## src/rtl/mc14500b_loader.sv

```systemverilog
// Program loader and run controller for the MC14500B core: buffers a streamed
// program, then sequences reset / write burst / reset and watches for a halt.
module mc14500b_loader #(
  parameter int unsigned DEPTH   = 256,
  parameter int unsigned LEN_W   = 9,
  parameter int unsigned TIMEOUT = 1023,
  parameter logic [3:0]  HALT_OP = 4'hF
) (
  input  logic             clk,
  input  logic             rst,
  input  logic             load_start,
  input  logic [LEN_W-1:0] load_len,
  input  logic             word_valid,
  input  logic [11:0]      word_data,
  output logic             word_ready,
  input  logic             stop,
  input  logic [3:0]       opcode,
  output logic             core_rst,
  output logic             core_program_write,
  output logic [11:0]      core_program_cmd,
  output logic             busy,
  output logic             done,
  output logic             halted,
  output logic             error
);
  localparam int unsigned ADDR_W  = (DEPTH > 1) ? $clog2(DEPTH) : 1;
  localparam int unsigned STALL_W = $clog2(TIMEOUT + 1);

  typedef enum logic [2:0] {IDLE, FILL, PRE_RST, BURST, POST_RST, RUN} state_t;

  state_t             state, state_next;
  logic [LEN_W-1:0]   len, wcnt, rcnt;
  logic [STALL_W-1:0] stall_cnt;
  logic [11:0]        mem [DEPTH];

  logic len_ok, accept, last_word, last_read, timeout;
  logic error_next, done_next, halted_next;

  assign len_ok    = (load_len != '0) && (load_len <= LEN_W'(DEPTH));
  assign accept    = (state == FILL) && word_valid && !stop;
  assign last_word = (wcnt == len - LEN_W'(1));
  assign last_read = (rcnt == len);
  assign timeout   = (state == FILL) && !word_valid &&
                     (stall_cnt == STALL_W'(TIMEOUT - 1));

  // NOTE: sequential state uses non-blocking assignments so every register
  // samples the pre-edge values of its neighbours, independent of block order.
  always_ff @(posedge clk or posedge rst) begin
    if (rst) state <= IDLE;
    else     state <= state_next;
  end

  // NOTE: every signal assigned here gets a default first, so no path leaves
  // it unassigned and no latch is inferred.
  always_comb begin
    state_next  = state;
    error_next  = 1'b0;
    done_next   = 1'b0;
    halted_next = 1'b0;
    case (state)
      IDLE: begin
        if (load_start) begin
          if (len_ok) state_next = FILL;
          else        error_next = 1'b1;
        end
      end
      FILL: begin
        if (accept && last_word) begin
          state_next = PRE_RST;
        end else if (timeout) begin
          state_next = IDLE;
          error_next = 1'b1;
        end
      end
      PRE_RST:  state_next = BURST;
      BURST:    if (last_read) state_next = POST_RST;
      POST_RST: begin
        state_next = RUN;
        done_next  = 1'b1;
      end
      RUN: begin
        if (opcode == HALT_OP) begin
          state_next  = IDLE;
          halted_next = 1'b1;
        end
      end
      default: state_next = IDLE;
    endcase
    // stop overrides acceptance, timeout and halt detection
    if (stop && state != IDLE) begin
      state_next  = IDLE;
      error_next  = 1'b0;
      done_next   = 1'b0;
      halted_next = 1'b0;
    end
  end

  always_ff @(posedge clk or posedge rst) begin
    if (rst) begin
      len       <= '0;
      wcnt      <= '0;
      rcnt      <= '0;
      stall_cnt <= '0;
    end else begin
      if (state == IDLE && load_start && len_ok) begin
        len       <= load_len;
        wcnt      <= '0;
        rcnt      <= '0;
        stall_cnt <= '0;
      end
      if (accept) begin
        wcnt      <= wcnt + LEN_W'(1);
        stall_cnt <= '0;
      end else if (state == FILL) begin
        stall_cnt <= stall_cnt + STALL_W'(1);
      end
      // rcnt runs one word ahead of the word on core_program_cmd
      if (state_next == BURST) rcnt <= rcnt + LEN_W'(1);
      if (state != IDLE && state_next == IDLE) begin
        wcnt      <= '0;
        rcnt      <= '0;
        stall_cnt <= '0;
      end
    end
  end

  // NOTE: the program buffer has no reset; its contents are only read after
  // being written by the current load, so clearing it would buy nothing.
  always_ff @(posedge clk) begin
    if (accept) mem[wcnt[ADDR_W-1:0]] <= word_data;
  end

  always_ff @(posedge clk or posedge rst) begin
    if (rst) begin
      core_rst           <= 1'b1;
      core_program_write <= 1'b0;
      core_program_cmd   <= '0;
      word_ready         <= 1'b0;
      busy               <= 1'b0;
      done               <= 1'b0;
      halted             <= 1'b0;
      error              <= 1'b0;
    end else begin
      core_rst           <= state_next inside {IDLE, FILL, PRE_RST, POST_RST};
      core_program_write <= state_next inside {PRE_RST, BURST, POST_RST};
      core_program_cmd   <= (state_next == BURST) ? mem[rcnt[ADDR_W-1:0]] : 12'h000;
      word_ready         <= (state_next == FILL);
      busy               <= (state_next != IDLE);
      done               <= done_next;
      halted             <= halted_next;
      error              <= error_next;
    end
  end

endmodule

```

## config.mk

```make
export PLATFORM = ihp-sg13g2
export DESIGN_NAME = mc14500b_loader
export DESIGN_NICKNAME = d
export VERILOG_FILES = /design/src/rtl/mc14500b_loader.sv
export SDC_FILE = /design/constraint.sdc
export NUM_CORES = 2
export LEC_CHECK = 0
export ABC_CLOCK_PERIOD_IN_PS = 2800
export BUFFER_PORTS_ARGS = -buffer_cell sg13g2_buf_2
export CELL_PAD_IN_SITES_DETAIL_PLACEMENT = 1
export CELL_PAD_IN_SITES_GLOBAL_PLACEMENT = 2
export CORE_MARGIN = 24
export CORE_UTILIZATION = 53
export CTS_CLUSTER_DIAMETER = 200
export CTS_CLUSTER_SIZE = 6
export DETAILED_ROUTE_END_ITERATION = 10
export GPL_ROUTABILITY_DRIVEN = 0
export PLACE_DENSITY = 0.93
export SYNTH_ARGS = -nofsm -noshare
export SYNTH_HDL_FRONTEND = slang
export SYNTH_SLANG_ARGS = --single-unit
```

## constraint.sdc

```tcl
create_clock -name clk -period 2.8 [get_ports clk]
set_input_delay 0.28 -clock clk [delete_from_list [all_inputs] [get_ports clk]]
set_output_delay 0.28 -clock clk [all_outputs]
set_load 0.01 [all_outputs]
```

Word-level counts from Yosys, hierarchy flattened
Memories as Yosys holds them, arrays and structs flattened. Cells that the tools add are included.

Muxes and demuxes: 31. $add $sub $neg: 4. Magnitude comparators: 1. Eq/ne operators: 13. Reductions and logical operators: 22.

Operators by type and width (count): 9-bit two-way mux (5); 10-bit two-way mux (4); 3-bit two-way mux (7); 9-bit by 1-bit adder with 9-bit output (second input constant) (2); 9-bit == test (2); 3-bit case mux with 6 select lines (1); 3-bit nonzero test (5); 3-bit by 2-bit == test with 1-bit output (second input constant) (4); 1-bit two-way mux (12); 12-bit two-way mux (1); 10-bit by 1-bit adder with 10-bit output (second input constant) (1); 10-bit == test (second input constant) (1); 1-bit logical AND (10); 3-bit == test (second input constant) (3); 9-bit less-or-equal comparator (second input constant) (1); 9-bit nonzero test (1); 9-bit by 1-bit subtractor with 9-bit output (second input constant) (1); 4-bit nonzero test (2); 3-bit by 1-bit == test with 1-bit output (second input constant) (2); 3-bit logical NOT (2); 4-bit == test (second input constant) (1); 1-bit logical NOT (2); 1-bit case mux with 2 select lines (1).

Memories kept: 1. Bits in registers: 59. RAM bits: 3072. Bits of input ports: 30. Logic and storage cells: 85.

Memory list: mem (depth 256, width 12, read ports 1, clocked after memory_dff 0, write ports 1, RTL line 34) `logic [11:0] mem [DEPTH];`.

Depth between registers and ports, before layout
Depth after elaboration: 10. Mapped depth: 14. Depth with buffers taken out: 8.

Least setup slack after synthesis
Ideal clock, no wire load.

Path type: reg2reg. Start: register rcnt[2]. End: register core_program_cmd[0]. Buffers on the path: 4. Setup time: 0.119 ns. Period minus slack after synthesis: 1.597 ns. Arrival time: 1.478 ns. Stages on the path, launching flop included: 10. Slack: 1.203 ns. Cells stage by stage: dfrbpq_1 -> buf_8 -> buf_4 -> buf_4 -> buf_4 -> mux4_1 -> mux4_1 -> a221oi_1 -> a221oi_1 -> a21o_1.

Word-level cells in the longest chain between the ends: 6. Elaborated cells on any way between the ends: 7. Classes of those cells: eq/ne: 2; mux: 4; memory: 1.

RTL lines: start, declared (RTL line 32) `logic [LEN_W-1:0] len, wcnt, rcnt;`; start signal, assigned (RTL line 118) `if (state_next == BURST) rcnt <= rcnt + LEN_W'(1);`; 9-bit == test (RTL line 42) `assign last_read = (rcnt == len);`; 3-bit two-way mux (RTL line 76) `BURST: if (last_read) state_next = POST_RST;`; 3-bit case mux with 6 select lines (RTL line 60) `case (state)`; 3-bit two-way mux (RTL line 90) `if (stop && state != IDLE) begin`; 3-bit by 2-bit == test with 1-bit output (RTL line 146) `core_program_cmd <= (state_next == BURST) ? mem[rcnt[ADDR_W-1:0]] : 12'h000;`; 12-bit two-way mux (*) (RTL line 146); end signal, assigned (RTL line 146); end, declared (RTL line 20) `output logic [11:0] core_program_cmd,`.

Mark *: on every way between the ends. The rest lies on a longest branch, timed or not. A chain may end at the register's enable or synchronous reset.

Worst setup path after layout
Start: register rcnt[0]. End: register core_program_cmd[8].

The elaborated chain is that of the path after synthesis.

==> key figures <==
Power and ir drop
  – Total Power: 119 mW
  – Switching share of power: 0.161
  – Logic pwr share: 0.027
  – Net Sw Power: ~19 mW
  – Internal power: between 90 and 100 mW
  – Leakage: about 12000 nW
  – Worst IR Drop VDD: ~14000 uV
  – Share of power burned in registers: 0.516
  – Power Density: 360 nW/um2
  – Clk pwr share: 0.458

Synth
  – Synthesis-stage register bit count: approximately 3.1k
  – Synth area leaders: dfrbpq_1 57%, mux2_1 22%, mux4_1 11%
  – Top_reg_cell synth: dfrbpq_1
  – Share of the synthesized area in the top cell type: 0.569
  – Most frequent cells after synthesis: 3256 x mux2_1, 3131 x dfrbpq_1, 748 x mux4_1, 411 x buf_1, 297 x buf_4
  – Mapped Cells: around 9.7k
  – Register area share after synthesis: 0.569
  – Area leader, netlist: dfrbpq_1
  – Cell with the most instances after synthesis: mux2_1
  – Avg Inst Size Synth: between 20 and 30 um2
  – Distinct cell type count after synthesis: 38
  – Ys Warns: 1
  – Synthesized cell area: approximately 270000 um2

Placed design
  – Dpl ws: -0.00103 ns
  – Port-buffer cells: between 40 and 50
  – Hpwl dp: approximately 530000 um

Critical path
  – Worst Path Required: ~3.2 ns
  – CP endpoint kind: flop
  – Critical Path Start Type: flop
  – WP data arrival: around 3.1 ns
  – Crit Path Category: flop to flop
  – Critical Path Fanout Max: 8
  – Cells on worst reg2reg path: 11

Worst hold path
  – Hold Path Class: input port to flop
  – Hold path cells: 4

GRT
  – Largest net degree at the start of global routing: 17
  – First-pass GRT wire length: ~1000000 um
  – GR Overflow Total: 0
  – Vias in the first global route: 104k
  – Gr usage total: 0.158
  – Initial antenna violation count: 13

STA
  – Layout Skew: ~0.027 ns
  – Setup violations, final: 0
  – Max-fanout violation count: 4
  – Final Hold Viols: 0
  – RSZ-0062 raised after global routing: false
  – Final worst slack: roughly 0.093 ns
  – Worst slew margin: 0.682
  – Final Max Slew Viols: 0
  – Fin crit share: 0.967
  – Min Tclk post-route: 2.71 ns
  – Worst-Margin Slew: approximately 0.8 ns
  – Fmax: 369 MHz

Route
  – Antenna Nets Post-Route: 0
  – Routed wire length: 727000 um
  – TritonRoute pass-1 iters: 6
  – Via density per instance: 6.84
  – DR iter-0 viols: between 7k and 8k
  – DR WL/cell: 50.8 um
  – DRC: 0
  – Routed via count: 97.9k

Floorplanning
  – I/O Pins: 49
  – Core Region: just over 500000 um2
  – Well tap count: 0
  – Die width: 761 um
  – Initial Utilization: 0.535
  – DIE HEIGHT: between 700 and 800 um
  – DIE AREA: 579000 um2
  – Cell row count: ~190

Job
  – Max_cap viols: 0

Status
  – Outcome: complete, but fails checks
  – Failing checks: fanout limit

Cells and area
  – Synth-to-Final Area Change: 22.6%
  – Layout fillers: between 20k and 30k
  – Final Net Count: 14.3k
  – Ratio of cells with drive above 1 in the final layout: 0.120
  – Core Util, Final: 0.656

Clock network
  – CTS Buffer Depth: 5
  – Clk sinks: 3131
  – Post-CTS Setup Bufs: 0
  – Latest clock arrival within the worst-skew pair: around 0.56 ns
  – CTS tree: done
  – CTS Buf Count: 719
  – Root buf cell: buf_16
  – CTS H-tree depth: 7
  – Clk slew on worst S/H paths: around 0.02 ns
## cells by family (layout without fill, tap and decap cells)
kind of cell / after synthesis / after routing / synth area share
muxes: 4004 / 4004 / 0.325
DFF: 3131 / 3131 / 0.569
buffers and inverters: 1102 / 2612 / 0.0522
and+or+nand+nor: 933 / 933 / 0.0317
AOI/OAI and AO/OA: 531 / 531 / 0.0206
xor gates and xnor gates: 20 / 20 / 0.00108
other: 1 / 3074 / 0.0000269
## layer usage
metal	vias up	routed length (um)	part of all wire	GRT usage
Metal1	45200	-	-	-
Metal2	49100	369000	0.51	0.379
Metal3	3471	313000	0.43	0.248
Metal4	159	41700	0.057	0.0161
Metal5	-	3440	0.0047	0.00209
## area by class of cell
cell class	instances	area (um2)	area share
Inverter	33	192	0.000582
Clock buffer	729	33100	0.100
Tie cell	3072	22300	0.0675
Multi-Input combinational cell	5488	102000	0.309
Timing Repair Buffer	1849	19400	0.0587
Sequential cell	3131	153000	0.464
Antenna cell	2	10.9	0.0000330
Clock inverter	1	5.44	0.0000165
## registers in the layout (all words and copies together), names as in the netlist, 3 cells and up
register and cells:
rcnt 9, core_program_cmd 12, wcnt 9, mem 3072
state 3, stall_cnt 10, len 9
## critical path, stage by stage (launching register included)
cell and delay, ns:
dfrbpq_1 0.28, buf_8 0.15, buf_8 0.11, buf_2 0.16
buf_2 0.22, mux4_1 0.28, mux2_1 0.24, a221oi_1 0.46
buf_1 0.17, a22oi_1 0.15, a21oi_1 0.23, o21ai_1 0.10
## power groups by stage
stage / sequential [mW] / combinational (mW) / clock [mW]
2_1_floorplan: 61.6 / 1.84 / 0
3_3_place_gp: 61.7 / 2.79 / 0
3_5_place_dp: 61.7 / 2.86 / 0
4_1_cts: 61.3 / 2.92 / 54.1
5_1_grt: 61.3 / 3.36 / 56.0
6_report: 61.3 / 3.15 / 54.4
## placed cells by master, fill, tap and decap left out, types with 8 or more instances in the layout
cell and instances:
tiehi 3072, nand3_1 73, buf_16 742, a21oi_1 108, buf_8 226, nor2_2 240
buf_1 1093, a221oi_1 85, a21o_1 21, buf_2 371, nor2_1 142, xor2_1 10
mux4_1 748, dlygate4sd3_1 20, mux2_1 3256, nand4_1 28, and3_1 8, nor2b_1 26
o21ai_1 207, nor3_1 36, inv_1 29, nand2b_1 106, buf_4 126, xnor2_1 10
nand2_1 172, nor4_1 16, dfrbpq_1 3129, and2_1 55, a22oi_1 109, or2_1 9
## metrics by stage
stage                     setup TNS, ns  hold slack, ns  instance area, um2  std cells
after floorplan                       0           0.272              292000      12800
after global placement                0           0.284              297000      13600
after detailed placement       -0.00103           0.309              297000      13600
after CTS                             0          0.0207              330000      14300
after global routing                  0          0.0261              330000      14300
final                                 0           0.211              330000      14300
## final timing paths
path	to	slack, ns	start
setup / recovery	core_program_cmd[8]	0.09	rcnt[0]
hold / removal	core_program_write	0.21	opcode[3]
setup reg to reg	core_program_cmd[8]	0.09	rcnt[0]
hold reg to reg	stall_cnt[9]	0.31	stall_cnt[9]
max in group asynchronous	core_program_cmd[2]	1.81	rst
min in group asynchronous	len[8]	0.23	rst
## timing repair
| action | 4_1_cts | 5_1_grt |
|---|---|---|
| hold endpoints to repair | 33 | 0 |
| resized for setup | 2 | 9 |
| pin swaps | 0 | 4 |
| endpoints found under the setup margin | 2 | 19 |
| hold buffers | 20 | 0 |
No activity file was read; power rests on OpenSTA's default activity.
